[src/rtl/control_clave.sv]
// control_clave: four-digit BCD keypad code checker with an independent timer.
// The optional lockout after three consecutive failures is enabled by defining
// the macro CONTROL_CLAVE_BLOQUEO_EN; without it, bloqueo is tied low and
// entry stays allowed with intentos saturated at 3.
module control_clave #(
    parameter logic [15:0] CLAVE     = 16'h1234,
    parameter int          T_CRONO   = 20,
    parameter int          T_BLOQUEO = 50
) (
    input  logic       clk,
    input  logic       rst,
    input  logic       tecla_ok,
    input  logic [3:0] tecla,
    input  logic       inicia_crono,
    output logic       pw,
    output logic       pf,
    output logic       ro,
    output logic [1:0] intentos,
    output logic       bloqueo
);

    // Both counters are 8 bits wide, so reject lengths they cannot represent.
    if (T_CRONO < 2 || T_CRONO > 255 || T_BLOQUEO < 2 || T_BLOQUEO > 255) begin : g_param_invalido
        $error("control_clave: T_CRONO and T_BLOQUEO must lie in 2..255");
    end

`ifdef CONTROL_CLAVE_BLOQUEO_EN
    typedef enum logic [1:0] {ESPERA, DIGITOS, EVALUA, BLOQUEO} estado_t;
    localparam logic [7:0] BLOQ_FIN = 8'(T_BLOQUEO - 1);
    logic [7:0] cuenta_bloq_q, cuenta_bloq_d;
`else
    typedef enum logic [1:0] {ESPERA, DIGITOS, EVALUA} estado_t;
`endif

    localparam logic [7:0] CRONO_FIN = 8'(T_CRONO - 1);

    estado_t     estado_q, estado_d;
    logic [1:0]  indice_q, indice_d;
    logic [15:0] registro_q, registro_d;
    logic        pw_q, pw_d;
    logic        pf_q, pf_d;
    logic [1:0]  intentos_q, intentos_d;

    logic [7:0]  crono_q, crono_d;
    logic        crono_activo_q, crono_activo_d;
    logic        ro_q, ro_d;

    // Key FSM: collect digits, compare the full code, track failures and lockout.
    always_comb begin
        estado_d   = estado_q;
        indice_d   = indice_q;
        registro_d = registro_q;
        pw_d       = 1'b0;
        pf_d       = 1'b0;
        intentos_d = intentos_q;
`ifdef CONTROL_CLAVE_BLOQUEO_EN
        cuenta_bloq_d = cuenta_bloq_q;
`endif
        case (estado_q)
            ESPERA, DIGITOS: begin
                if (tecla_ok) begin
                    if (tecla <= 4'd9) begin
                        registro_d = {registro_q[11:0], tecla};
                        indice_d   = indice_q + 2'd1;
                        estado_d   = (indice_q == 2'd3) ? EVALUA : DIGITOS;
                    end else if (tecla == 4'hF) begin
                        indice_d   = 2'd0;
                        registro_d = 16'h0000;
                        estado_d   = ESPERA;
                    end
                end
            end
            EVALUA: begin
                indice_d = 2'd0;
                estado_d = ESPERA;
                if (registro_q == CLAVE) begin
                    pw_d       = 1'b1;
                    intentos_d = 2'd0;
                end else begin
                    pf_d = 1'b1;
                    if (intentos_q != 2'd3) begin
                        intentos_d = intentos_q + 2'd1;
                    end
`ifdef CONTROL_CLAVE_BLOQUEO_EN
                    if (intentos_q == 2'd2) begin
                        estado_d      = BLOQUEO;
                        cuenta_bloq_d = 8'd0;
                    end
`endif
                end
            end
`ifdef CONTROL_CLAVE_BLOQUEO_EN
            BLOQUEO: begin
                if (cuenta_bloq_q == BLOQ_FIN) begin
                    estado_d   = ESPERA;
                    intentos_d = 2'd0;
                end else begin
                    cuenta_bloq_d = cuenta_bloq_q + 8'd1;
                end
            end
`endif
            default: estado_d = ESPERA;
        endcase
    end

    // Key FSM state register.
    always_ff @(posedge clk or posedge rst) begin
        if (rst) begin
            estado_q   <= ESPERA;
            indice_q   <= 2'd0;
            registro_q <= 16'h0000;
            pw_q       <= 1'b0;
            pf_q       <= 1'b0;
            intentos_q <= 2'd0;
`ifdef CONTROL_CLAVE_BLOQUEO_EN
            cuenta_bloq_q <= 8'd0;
`endif
        end else begin
            estado_q   <= estado_d;
            indice_q   <= indice_d;
            registro_q <= registro_d;
            pw_q       <= pw_d;
            pf_q       <= pf_d;
            intentos_q <= intentos_d;
`ifdef CONTROL_CLAVE_BLOQUEO_EN
            cuenta_bloq_q <= cuenta_bloq_d;
`endif
        end
    end

    // Timer: a start clears ro and counts edges until T_CRONO is reached, then ro latches high.
    always_comb begin
        crono_d        = crono_q;
        crono_activo_d = crono_activo_q;
        ro_d           = ro_q;
        if (inicia_crono) begin
            crono_d        = 8'd0;
            crono_activo_d = 1'b1;
            ro_d           = 1'b0;
        end else if (crono_activo_q) begin
            crono_d = crono_q + 8'd1;
            if (crono_q == CRONO_FIN) begin
                crono_activo_d = 1'b0;
                ro_d           = 1'b1;
            end
        end
    end

    // Timer state register.
    always_ff @(posedge clk or posedge rst) begin
        if (rst) begin
            crono_q        <= 8'd0;
            crono_activo_q <= 1'b0;
            ro_q           <= 1'b0;
        end else begin
            crono_q        <= crono_d;
            crono_activo_q <= crono_activo_d;
            ro_q           <= ro_d;
        end
    end

    assign pw       = pw_q;
    assign pf       = pf_q;
    assign ro       = ro_q;
    assign intentos = intentos_q;
`ifdef CONTROL_CLAVE_BLOQUEO_EN
    assign bloqueo  = (estado_q == BLOQUEO);
`else
    assign bloqueo  = 1'b0;
`endif

endmodule

[config.mk]
export PLATFORM = asap7
export DESIGN_NAME = control_clave
export DESIGN_NICKNAME = d
export VERILOG_FILES = /design/src/rtl/control_clave.sv
export SDC_FILE = /design/constraint.sdc
export NUM_CORES = 1
export LEC_CHECK = 0
export BUFFER_PORTS_ARGS = -buffer_cell BUFx2_ASAP7_75t_R
export CORE_MARGIN = 3
export CORE_UTILIZATION = 53
export CORNER = TC
export CTS_BUF_LIST = BUFx16f_ASAP7_75t_R
export DETAILED_ROUTE_END_ITERATION = 8
export PLACE_DENSITY = 0.78
export RECOVER_POWER = 25
export SYNTH_ARGS = -nofsm -noshare
export SYNTH_HDL_FRONTEND = slang
export SYNTH_SLANG_ARGS = --single-unit
[constraint.sdc]
# times in ps, capacitances in fF
create_clock -name clk -period 230 [get_ports clk]
set_input_delay 11.5 -clock clk [delete_from_list [all_inputs] [get_ports clk]]
set_output_delay 11.5 -clock clk [all_outputs]
set_load 0.5 [all_outputs]
# After elaboration in Yosys (flattened, before gate mapping)
# Cells that the tools add are included.
# classes
n_eq_ne,9
add_sub_neg,3
reduce_logical,12
n_lt_le_gt_ge,1
mux,24
# op_table
cell,count
16-bit two-way mux,2
2-bit two-way mux,9
"16-bit by 13-bit == test with 1-bit output, second input constant",1
8-bit two-way mux,2
1-bit two-way mux,10
2-bit nonzero test,5
"8-bit by 1-bit adder with 8-bit output, second input constant",1
"8-bit by 5-bit == test with 1-bit output, second input constant",1
2-bit AND reduction,3
3-bit AND reduction,2
"2-bit by 1-bit adder with 2-bit output, second input constant",2
"2-bit == test, second input constant",2
"4-bit == test, second input constant",1
"4-bit less-or-equal comparator, second input constant",1
"2-bit inequality test, second input constant",2
2-bit case mux with 2 select lines,1
"3-bit inequality test, second input constant",1
"2-bit by 1-bit == test with 1-bit output, second input constant",1
2-bit zero test,1
2-bit OR reduction,1
# word_totals
regBits,34
in_bits,8
output_inout_bits,6
elab_cells,58

# Logic depth before layout (Yosys ltp)
# Gate-level depths: netlist of the first run.
# logic_depth
depth_word,5
ltp_mapped,5

# Worst setup path before layout of the first run
# OpenSTA, ideal clock, no wires.
# synth_timing
path_type,register to register
startpoint,register registro_q[0]
endpoint,"register pw_q, in the netlist pw"
arrival_time_ps,206.9
path_slack_ps,4.6
n_path_buf,0
path_stages_with_launch,5
required_ps,211.5
path_cell_list,DFFASRHQNx1 -> AND4x1 -> AND5x1 -> AND5x2 -> AND2x4
# synth_between
elab_chain_cells,3
# synth_lines
item,line_no,source
from (decl),39,"logic [15:0] registro_q, registro_d;"
from (signal assigned),121,registro_q <= registro_d;
16-bit by 13-bit == test with 1-bit output,76,if (registro_q == CLAVE) begin
1-bit two-way mux,76,
1-bit two-way mux,59,case (estado_q)
via pw_d,40,"logic pw_q, pw_d;"
to (signal assigned),122,pw_q <= pw_d;
to (decl),40,
# The timed path passes the listed nets, and every way through them passes these cells.
# A chain may end at the register's enable or synchronous reset.

# Worst setup path after layout of the first run
# layout_timing
startpoint,register registro_q[13]
endpoint,"register intentos_q[1], in the netlist intentos[1]"
# layout_between
elab_chain_cells,3
word_cells_on_any_way,4
# layout_lines
item,line_no,source
16-bit by 13-bit == test with 1-bit output (*),76,
2-bit nonzero test (no source line),-,
2-bit AND reduction (no source line),-,
to (signal assigned),124,intentos_q <= intentos_d;
to (decl),42,"logic [1:0] intentos_q, intentos_d;"
# Mark *: on every way between the ends. The rest lies on a longest branch, timed or not.

==> results of run 1 <==
==> path summary, 6_finish.rpt <==
path | end | from | depth (start not counted)
max reg2reg | intentos[1] | registro_q[13] | 5
min | registro_q[3] | tecla[1] | 3
max in group asynchronous | registro_q[1] | rst | 3
min in group asynchronous | crono_q[5] | rst | 3
max | intentos[1] | registro_q[13] | 5
min reg2reg | registro_q[14] | registro_q[14] | 1
==> sequential cells by signal (all words and copies together) (netlist names) <==
name,count
estado_q,2
registro_q,16
intentos,2
crono_activo_q,1
indice_q,2
pw,1
ro,1
pf,1
crono_q,8
==> routing by layer <==
| metal | vias to the layer above | global-route usage (%) |
|---|---|---|
| M1 | 556 | - |
| M2 | 799 | 6.62 |
| M3 | 48 | 5.68 |
| M6 | 0 | 0 |
| M7 | - | 0 |
| M4 | 16 | 1.32 |
| M5 | 0 | 1.67 |
==> critical path, delay by kind of cell (launching register included) <==
family                 cells  cell delay, ps
flip-flops                 1              61
buffers and inverters      1              24
AND/OR/NAND/NOR            3             122
AO/OA/AOI/OAI              1              10
==> cells by family after synthesis <==
kind of cell	after synthesis	share of synthesized area, %
simple gates	38	16.4
compound gates	35	19.1
flops	34	55.7
buf+inv	25	5.73
xor+xnor	4	2.77
other cells	2	0.378
==> layout make-up <==
type / count / share of cell area (%)
clock buffers: 5 / 5.48
clock inverters: 3 / 0.648
inverters: 20 / 2.99
multi-input cells: 77 / 30.3
flip-flops and latches: 34 / 44.1
well taps: 46 / 4.59
tie cells: 35 / 5.23
repair buffers: 25 / 6.73
==> stage by stage <==
stage | power [mW] | setup slack (ps)
floorplan | 0.264 | 4.56
finish | 0.513 | 5.05
global route | 0.528 | 0.644
CTS | 0.516 | 3.99
global placement | 0.284 | 10.8
detailed placement | 0.287 | 5.87
==> placed cells by master, fill, tap and decap left out, drive strengths merged <==
master,instances
AO33,1
AO211,1
OR4,4
AO21,5
TIELO,1
TIEHI,34
AO32,1
OR2,4
DFFASRHQN,34
BUF,30
OAI21,7
OAI22,14
AND2,8
NOR2,2
AOI21,1
AND3,8
OA21,5
NAND2,5
XNOR2,1
OR3,2
AND5,2
XOR2,3
AND4,3
INV,23
==> power groups by stage <==
stage / sequential [mW] / clock [mW] / combinational (mW)
CTS: 0.195 / 0.230 / 0.0912
global placement: 0.195 / 0 / 0.0883
global route: 0.196 / 0.236 / 0.0960
floorplan: 0.194 / 0 / 0.0700
finish: 0.195 / 0.228 / 0.0908
detailed placement: 0.197 / 0 / 0.0900
==> parameters.txt, run 1 <==
Parameter                              Value

Status
  Outcome ... complete, no violations

Flow run
  Max_cap viols ... 0

Placed design
  Total placed instance area ... 27.3 um^2
  # port buffers ... 12
  Inst Count DP ... between 200 and 250
  HPWL after detailed placement ... 293 um
  Gpl congestion ... 0.496

Critical path
  WP data arrival ... 257 ps
  Capturing element type of the critical path ... register
  Crit-path max FO ... 3
  Critical path start-end classification ... reg2reg
  Startpoint class of the critical path ... register
  Largest stage delay on the critical path ... approximately 60 ps
  Critical Path RT ... 263 ps
  Setup slack, reg-to-reg ... 5 ps
  Cell at the slowest stage of the critical path ... DFFASRHQNx1_ASAP7_75t_R
  Crit-path cells ... AND4x1, AND5x1, AND5x2, BUFx3, AOI21x1

Clocking
  Post-CTS setup buffer count ... 0
  Post-CTS clock slew at the launch and capture registers of the worst setup and hold paths ... 10 ps
  Number of CTS-inserted buffers ... 5
  Buffer levels on the longest clock path ... 2
  Count of clock tree sinks ... 34
  Cts-stage hold buffer count ... 2
  H-tree levels ... 2
  Number of resized instances in the post-cts repair step ... 0
  Clock network latency to the later pin of the worst-skew pair ... 40 ps
  Root buffer selected by CTS ... BUFx16f_ASAP7_75t_R
  CTS tree ... done

Global routing
  Total GRT Usage ... roughly 3.1%
  Via count of the first global-routing pass ... 1371
  Overflow left after global routing ... 0
  Wire length of the first global-routing pass ... ~660 um
  Maximum number of pins on one net before global-route repair ... 35

Route
  Routed M3 length ... 190 um
  Detail Route Antenna Nets ... 0
  Detailed Route Iter0 Violations ... 42
  Routed WL ... about 380 um
  Mean routed wirelength per cell ... 1.57 um
  Sum of M4 wire segment lengths after detailed routing ... 25 um
  Number of iterations in the first detailed-routing pass ... 3
  Uppermost routed layer ... M5
  Count of vias placed by the detailed router ... approximately 1400
  Count of unresolved DRC violations after routing ... 0
  Routed vias/inst ... between 5 and 6
  DRT M2 WL ... 143 um

Layout
  Layout cell share with drive strength beyond 1 ... between 20% and 30%
  Register area ... 12.9 um^2
  Fillcell total ... 181
  Final core occ ... 72.1%
  NumNets Final ... 206
  Antenna cell count ... 0
  Area taken by multi-input logic gates ... 8.85 um^2
  Post-route non-filler standard cell count ... roughly 250
  Final Cell Area ... 29.2 um^2
  Syn-to-layout area delta ... 26.3%

Pwr
  Max rail drop VDD ... 7.06 mV
  Part of the power in combinational logic ... 17.7%
  Proportion of power drawn by the clock network ... about 44%
  Cell internal power dissipation ... 0.365 mW
  Share of power burned in registers ... ~38%
  Cell Pwr Density ... 17500 nW/um^2
  Leakage power ... ~20 nW
  Switching power ... around 0.15 mW
  Switching part of the total power ... 28.8%

Synth
  List of most frequent post-synthesis cells ... DFFASRHQNx1_ASAP7_75t_R (34), INVx1_ASAP7_75t_R (20), OAI22x1_ASAP7_75t_R (14)
  Count of yosys warnings during synthesis ... 1
  Synthesized instance count ... 138
  Share of flip-flops with an asynchronous set or reset ... 100%
  Top post-synthesis cells by area ... DFFASRHQNx1_ASAP7_75t_R (56%), OAI22x1_ASAP7_75t_R (8.8%), INVx1_ASAP7_75t_R (3.8%)
  Main flop type after synthesis ... DFFASRHQNx1_ASAP7_75t_R
  Portion of synthesized cell area occupied by the leading cell type ... 55.7%
  Post-synth top area cell ... DFFASRHQNx1_ASAP7_75t_R
  Most numerous cell in the Yosys netlist ... DFFASRHQNx1_ASAP7_75t_R
  Number of register bits inferred by synthesis ... 34
  Share of the yosys chip area belonging to registers ... between 50% and 60%
  Summed instance area of the synthesized netlist ... between 20 and 25 um^2
  Average instance area after synthesis ... 0.168 um^2
  Post-synthesis cell type count ... 30

STA
  TNS Setup ... 0 ps
  Slew at the pin closest to its max-slew limit ... around 140 ps
  Headroom to the max-slew limit ... 55.0%
  Unrepaired setup endpoints after global routing ... no
  Final clock skew ... approximately 2.2 ps
  Number of setup violations in the final report ... 0
  Fin. Hold Viols ... 0
  Share of the clock period used by the worst path after layout ... 97.8%
  Final Critical Period ... 225 ps
  Count of final max-slew check failures ... 0
  Min Hold Slack ... 2.52 ps
  Max Clock Freq ... around 4400 MHz

Floorplanning
  Overall die area ... 159 um^2
  Core Footprint ... 40.6 um^2
  Chip height ... approximately 13 um
  Die X ... 12.6 um
  Top-level I/O count ... 14
  Initial Utilization ... 57.1%
  Cell row count ... 23

Worst hold path
  Class of the tightest hold or removal check ... in2reg
No activity file was read; power rests on OpenSTA's default activity.
==> run 2, diff against run 1 <==
--- a/config.mk
+++ b/config.mk
@@ -9,7 +9,6 @@
 export CORE_MARGIN = 3
 export CORE_UTILIZATION = 53
 export CORNER = TC
-export CTS_BUF_LIST = BUFx16f_ASAP7_75t_R
 export DETAILED_ROUTE_END_ITERATION = 8
 export PLACE_DENSITY = 0.78
 export RECOVER_POWER = 25
==> run 2 against run 1 <==
Core utilization is 0.43 points higher. First-iteration DRC count fell by 26%. Critical path depth is the same. Via count increased by 8.7%. Global-route usage about the same. Count of clock-buffer cells in the layout grew 2. Worst setup slack lost 2.6 ps. Flip-flop and latch count did not move. Sequential share of layout area shrank 0.26 points. Clock power shrank 48%. Largest power group is now registers. Highest routed layer unchanged.
==> parameters.txt, run 2 (synthesis gave the netlist of run 1 again) <==
Parameter                              Value

Floorplanning
  Core Footprint ... 40.6 um^2
  Top-level I/O count ... 14
  Initial Utilization ... 57.1%
  Chip height ... 12.6 um
  Die X ... 12.6 um
  Cell row count ... 23
  Overall die area ... 159 um^2

Global routing
  Via count of the first global-routing pass ... between 1000 and 1500
  Wire length of the first global-routing pass ... 673 um
  Total GRT Usage ... 3.14%
  Maximum number of pins on one net before global-route repair ... 35
  Overflow left after global routing ... 0

Placed design
  Inst Count DP ... between 200 and 250
  # port buffers ... 12
  Pre-CTS worst setup slack ... a little under 6 ps
  Gpl congestion ... slightly below 0.5
  HPWL after detailed placement ... 293 um

Worst hold path
  Class of the tightest hold or removal check ... in2reg

Status
  Outcome ... complete, no violations

Layout
  Flip-flop count of the largest register, all copies and words added ... 16
  Commonest cells after routing, fill and taps aside ... DFFASRHQNx1_ASAP7_75t_R (34), TIEHIx1_ASAP7_75t_R (34), BUFx2_ASAP7_75t_R (31), INVx1_ASAP7_75t_R (20), OAI22x1_ASAP7_75t_R (14)
  NumNets Final ... 220
  Register with the most flip-flops ... registro_q
  Registers with the highest flip-flop counts ... registro_q: 16 flops, crono_q: 8 flops
  Syn-to-layout area delta ... 27.1%
  Post-route non-filler standard cell count ... roughly 260
  Area taken by multi-input logic gates ... 8.91 um^2
  Register area ... ~13 um^2
  Fillcell total ... 196
  Antenna cell count ... 0
  Layout cell share with drive strength beyond 1 ... 34.3%

Clocking
  Buffer levels on the longest clock path ... 2
  Post-CTS clock slew at the launch and capture registers of the worst setup and hold paths ... between 30 and 40 ps
  Clock network latency to the later pin of the worst-skew pair ... 53 ps
  Root buffer selected by CTS ... BUFx2_ASAP7_75t_R
  H-tree levels ... 2
  Number of CTS-inserted buffers ... 5
  Count of clock tree sinks ... 34
  CTS tree ... done

Pwr
  Cell internal power dissipation ... 0.275 mW
  Cell Pwr Density ... around 14000 nW/um^2
  Max rail drop VDD ... approximately 4.2 mV
  Part of the power in combinational logic ... 24.0%
  Switching power ... 0.135 mW
  Leakage power ... 19.4 nW
  Switching part of the total power ... approximately a third
  Proportion of power drawn by the clock network ... 29.1%
  Share of power burned in registers ... 46.9%
  Overall power consumption ... approximately 0.4 mW

Route
  Routed vias/inst ... slightly below 6
  Count of vias placed by the detailed router ... 1543
  Detail Route Antenna Nets ... 0
  Count of unresolved DRC violations after routing ... 0
  Detailed Route Iter0 Violations ... 31
  Number of iterations in the first detailed-routing pass ... 4
  Routed WL ... 402 um
  Mean routed wirelength per cell ... 1.55 um

Critical path
  Largest delay contributor family on the critical path ... simple AND/OR/NAND/NOR gates
  Largest stage delay on the critical path ... between 60 and 70 ps
  Crit-path max FO ... 3
  Critical Path RT ... between 200 and 300 ps
  Cell at the slowest stage of the critical path ... DFFASRHQNx1_ASAP7_75t_R
  Capturing element type of the critical path ... register
  WP data arrival ... 275 ps
  Critical path start-end classification ... reg2reg
  Number of buffers and inverters on the critical path ... 1
  Crit-path cells ... AND4x1, AND5x1, AND5x2, BUFx3, OAI22x1
  Startpoint class of the critical path ... register

STA
  Count of final max-slew check failures ... 0
  Min Hold Slack ... about 7.8 ps
  Share of the clock period used by the worst path after layout ... 98.9%
  Max Clock Freq ... 4390 MHz
  Final Critical Period ... roughly 230 ps
  Min setup slack post-route ... 2.45 ps
  Number of setup violations in the final report ... 0
  Fin. Hold Viols ... 0
  Slew at the pin closest to its max-slew limit ... 145 ps
  TNS Setup ... 0 ps
  Headroom to the max-slew limit ... 54.6%
  Final clock skew ... roughly 5.7 ps

Flow run
  Max_cap viols ... 0
run 2: cell count changes in the layout (fill, tap and decap cells not counted), sizes merged:
cell,change
BUF,+16
INV,-2
run 2: timing repair:
item | 4_1_cts | 5_1_grt
setup buffers | 0 | 3
setup endpoints to repair | 0 | 4
resized for setup | 0 | 1
hold buffers | 13 | 0
endpoints found under the hold margin | 41 | 0
run 2: power groups by stage:
stage | clock, mW | sequential (mW) | combinational [mW]
finish | 0.119 | 0.192 | 0.0985
global route | 0.126 | 0.193 | 0.104
CTS | 0.120 | 0.192 | 0.0940
detailed placement | 0 | 0.197 | 0.0900
global placement | 0 | 0.195 | 0.0883
floorplan | 0 | 0.194 | 0.0700
run 2: per-layer routing:
layer,global-route usage [%],wire length (um),vias up
M5,1.37,17,0
M7,0,0,-
M6,0,0,0
M4,1.42,27,17
M1,-,-,584
M3,5.89,204,69
M2,6.68,152,873
run 2: area by class of cell:
| cell class | instances | area share (%) |
|---|---|---|
| Tie cell | 35 | 5.20 |
| Clock buffer | 7 | 2.63 |
| Tap cell | 46 | 4.56 |
| Multi-Input combinational cell | 77 | 30.3 |
| Clock inverter | 1 | 0.248 |
| Sequential cell | 34 | 43.8 |
| Timing Repair Buffer | 39 | 10.3 |
| Inverter | 20 | 2.97 |
run 2: path summary, 6_finish.rpt:
| path | from | to | slack (ps) | depth (start not counted) |
|---|---|---|---|---|
| max | registro_q[14] | intentos[0] | 2 | 5 |
| min | tecla[2] | registro_q[2] | 8 | 4 |
| max reg2reg | registro_q[14] | intentos[0] | 2 | 5 |
| min reg2reg | registro_q[14] | registro_q[14] | 56 | 1 |
| max in group asynchronous | rst | registro_q[14] | 173 | 4 |
| min in group asynchronous | rst | pw | 19 | 4 |
run 2: per-stage QoR:
stage	utilization [%]	area [um^2]
detailed placement	67.3	27.3
floorplan	-	24.6
global placement	67.3	27.3
finish	72.5	29.4
global route	72.5	29.4
CTS	71.8	29.1
run 2: tightest hold or removal path, cell delays in order:
cell,delay (ps)
BUFx2_ASAP7_75t_R,15
BUFx2_ASAP7_75t_R,21
AND3x1_ASAP7_75t_R,16
AO21x1_ASAP7_75t_R,17
==> run 3, diff against run 2 <==
--- a/config.mk
+++ b/config.mk
@@ -7,10 +7,10 @@
 export LEC_CHECK = 0
 export BUFFER_PORTS_ARGS = -buffer_cell BUFx2_ASAP7_75t_R
 export CORE_MARGIN = 3
-export CORE_UTILIZATION = 53
+export CORE_UTILIZATION = 59
 export CORNER = TC
 export DETAILED_ROUTE_END_ITERATION = 8
-export PLACE_DENSITY = 0.78
+export PLACE_DENSITY = 0.82
 export RECOVER_POWER = 25
 export SYNTH_ARGS = -nofsm -noshare
 export SYNTH_HDL_FRONTEND = slang
==> constraint.sdc (replaced) <==
# times in ps, capacitances in fF
create_clock -name clk -period 225 [get_ports clk]
set_input_delay 11.25 -clock clk [delete_from_list [all_inputs] [get_ports clk]]
set_output_delay 11.25 -clock clk [all_outputs]
set_load 0.5 [all_outputs]
==> run 3 against run 2 <==
The run now ends with negative setup slack unresolved. Fmax rose by 1.1%. Global-route usage rose by 0.61 points. Register-to-register slack got worse by 2 ps. Count of clock-buffer cells in the layout rose by 1. Design area rose by 0.94%. Total power rose by 3.5%. Clock power barely moved. Sequential power barely moved. First-iteration DRC count rose to 2.5 times the previous value. Largest cell class unchanged.
==> parameters.txt, run 3 (synthesis gave the netlist of run 1 again) <==
Parameter                              Value

Global routing
  Overflow left after global routing ... 0
  Wire length of the first global-routing pass ... about 730 um
  M2 usage in global routing ... 7.07%
  Maximum number of pins on one net before global-route repair ... 35
  M3 track utilization from global routing ... 8.18%
  Grt M4 use ... approximately 2.0%
  Total GRT Usage ... 3.75%
  Via count of the first global-routing pass ... 1518
  Peak-usage layer in the global routing report ... M3

STA
  Max Clock Freq ... 4440 MHz
  Headroom to the max-slew limit ... 54.6%
  TNS Setup ... -0.00483 ps
  Unrepaired setup endpoints after global routing ... yes
  Number of setup violations in the final report ... 1
  Final clock skew ... around 4.3 ps
  Count of final max-slew check failures ... 0
  Slew at the pin closest to its max-slew limit ... 145 ps
  Fin. Hold Viols ... 0
  Share of the clock period used by the worst path after layout ... 100%
  Final Critical Period ... between 200 and 250 ps
  Min setup slack post-route ... -0.00483 ps

Placed design
  Total placed instance area ... around 28 um^2
  HPWL after detailed placement ... 316 um
  Inst Count DP ... 236
  Gpl congestion ... just over 0.5
  Pre-CTS worst setup slack ... between 3 and 4 ps
  # port buffers ... 12

Critical path
  Critical path start-end classification ... reg2reg
  WP data arrival ... approximately 260 ps
  Cell at the slowest stage of the critical path ... DFFASRHQNx1_ASAP7_75t_R
  Setup slack, reg-to-reg ... -0.005 ps
  Crit-path max FO ... 4
  Crit-path cells ... OR4x1, AO21x1, XOR2x2, AND2x2
  Largest stage delay on the critical path ... 77 ps
  Critical Path RT ... 261 ps
  Startpoint class of the critical path ... register
  Capturing element type of the critical path ... register

Layout
  Antenna cell count ... 0
  Registers with the highest flip-flop counts ... registro_q: 16 flops, crono_q: 8 flops
  Post-route non-filler standard cell count ... 262
  Syn-to-layout area delta ... 28.3%
  Final Cell Area ... roughly 30 um^2
  Commonest cells after routing, fill and taps aside ... DFFASRHQNx1_ASAP7_75t_R (34), TIEHIx1_ASAP7_75t_R (34), BUFx2_ASAP7_75t_R (33), INVx1_ASAP7_75t_R (20), BUFx3_ASAP7_75t_R (17)
  NumNets Final ... about 230
  Register with the most flip-flops ... registro_q
  Layout cell share with drive strength beyond 1 ... a little over a third
  Flip-flop count of the largest register, all copies and words added ... 16

Pwr
  Switching part of the total power ... 32.8%
  Overall power consumption ... 0.424 mW
  Part of the power in combinational logic ... a little over a quarter
  Cell Pwr Density ... 14300 nW/um^2
  Leakage power ... 20.0 nW
  Max rail drop VDD ... 4.90 mV
  Proportion of power drawn by the clock network ... 28.0%
  Cell internal power dissipation ... 0.285 mW
  Switching power ... 0.139 mW
  Share of power burned in registers ... 45.9%

Route
  Number of iterations in the first detailed-routing pass ... 4
  Detail Route Antenna Nets ... 0
  DRT M2 WL ... 142 um
  Count of vias placed by the detailed router ... 1572
  Mean routed wirelength per cell ... approximately 1.7 um
  Detailed Route Iter0 Violations ... roughly 80
  Routed M3 length ... ~250 um
  Count of unresolved DRC violations after routing ... 0
  Routed WL ... 445 um
  Routed vias/inst ... approximately 6
  Sum of M4 wire segment lengths after detailed routing ... 47 um

Floorplanning
  Core Footprint ... 36.9 um^2
  Initial Utilization ... 62.8%
  Die X ... approximately 12 um
  Chip height ... 12.3 um
  Top-level I/O count ... 14
  Cell row count ... 22
  Overall die area ... about 150 um^2

Status
  Violations in the final reports ... negative setup slack
  Outcome ... complete, but fails checks

Clocking
  Root buffer selected by CTS ... BUFx2_ASAP7_75t_R
  Count of clock tree sinks ... 34
  Post-CTS clock slew at the launch and capture registers of the worst setup and hold paths ... 30 ps
  CTS tree ... done
  Clock network latency to the later pin of the worst-skew pair ... 51 ps
  Buffer levels on the longest clock path ... 2
  H-tree levels ... 2
  Number of CTS-inserted buffers ... 5

Flow run
  Max_cap viols ... 0

Worst hold path
  Class of the tightest hold or removal check ... in2reg
[run 3: what timing repair did]
item / CTS / global route
pin swaps: 1 / 3
setup buffers: 2 / 2
endpoints found under the setup margin: 1 / 2
endpoints found under the hold margin: 41 / 3
resized for setup: 0 / 0
hold buffers: 12 / 2
[run 3: cell type report]
type,instances,area (um^2)
inverters,20,0.875
multi-input cells,77,8.85
well taps,44,1.28
clock buffers,8,0.816
fillers,155,7.19
tie cells,35,1.53
flip-flops and latches,34,12.9
repair buffers,44,3.46
[run 3: path summary, 6_finish.rpt]
check / startpoint / depth (start not counted) / to
min in group asynchronous: rst / 4 / pw
hold reg to reg: ro / 1 / ro
max in group asynchronous: rst / 4 / crono_q[3]
setup / recovery: crono_q[1] / 4 / crono_q[4]
setup reg to reg: crono_q[1] / 4 / crono_q[4]
hold / removal: tecla[2] / 4 / registro_q[2]
[run 3: power by group through the flow]
stage                     Sequential, mW  Combinational [mW]  Clock, mW
after floorplan                    0.199              0.0715          0
after global placement             0.197              0.0988          0
after detailed placement           0.198               0.101          0
after CTS                          0.194               0.109      0.118
after global routing               0.196               0.116      0.124
final                              0.194               0.111      0.119
[run 3: per-layer routing]
layer,vias up,part of all wire (%)
M6,0,0
M1,594,-
M7,-,0
M3,81,55
M4,10,11
M2,887,32
M5,0,2.0
[run 3: worst max-delay path, delay by kind of cell, from the launching register on]
family          cells  cell delay (ps)
simple gates        2               67
compound gates      1               30
xor+xnor            1               35
flops               1               77
[run 3: stage by stage]
stage	hold slack (ps)	utilization [%]
6_report	11.3	80.5
5_1_grt	8.03	80.5
4_1_cts	0.0325	79.7
3_5_place_dp	29.3	74.6
3_3_place_gp	28.8	74.6
2_1_floorplan	5.98	-
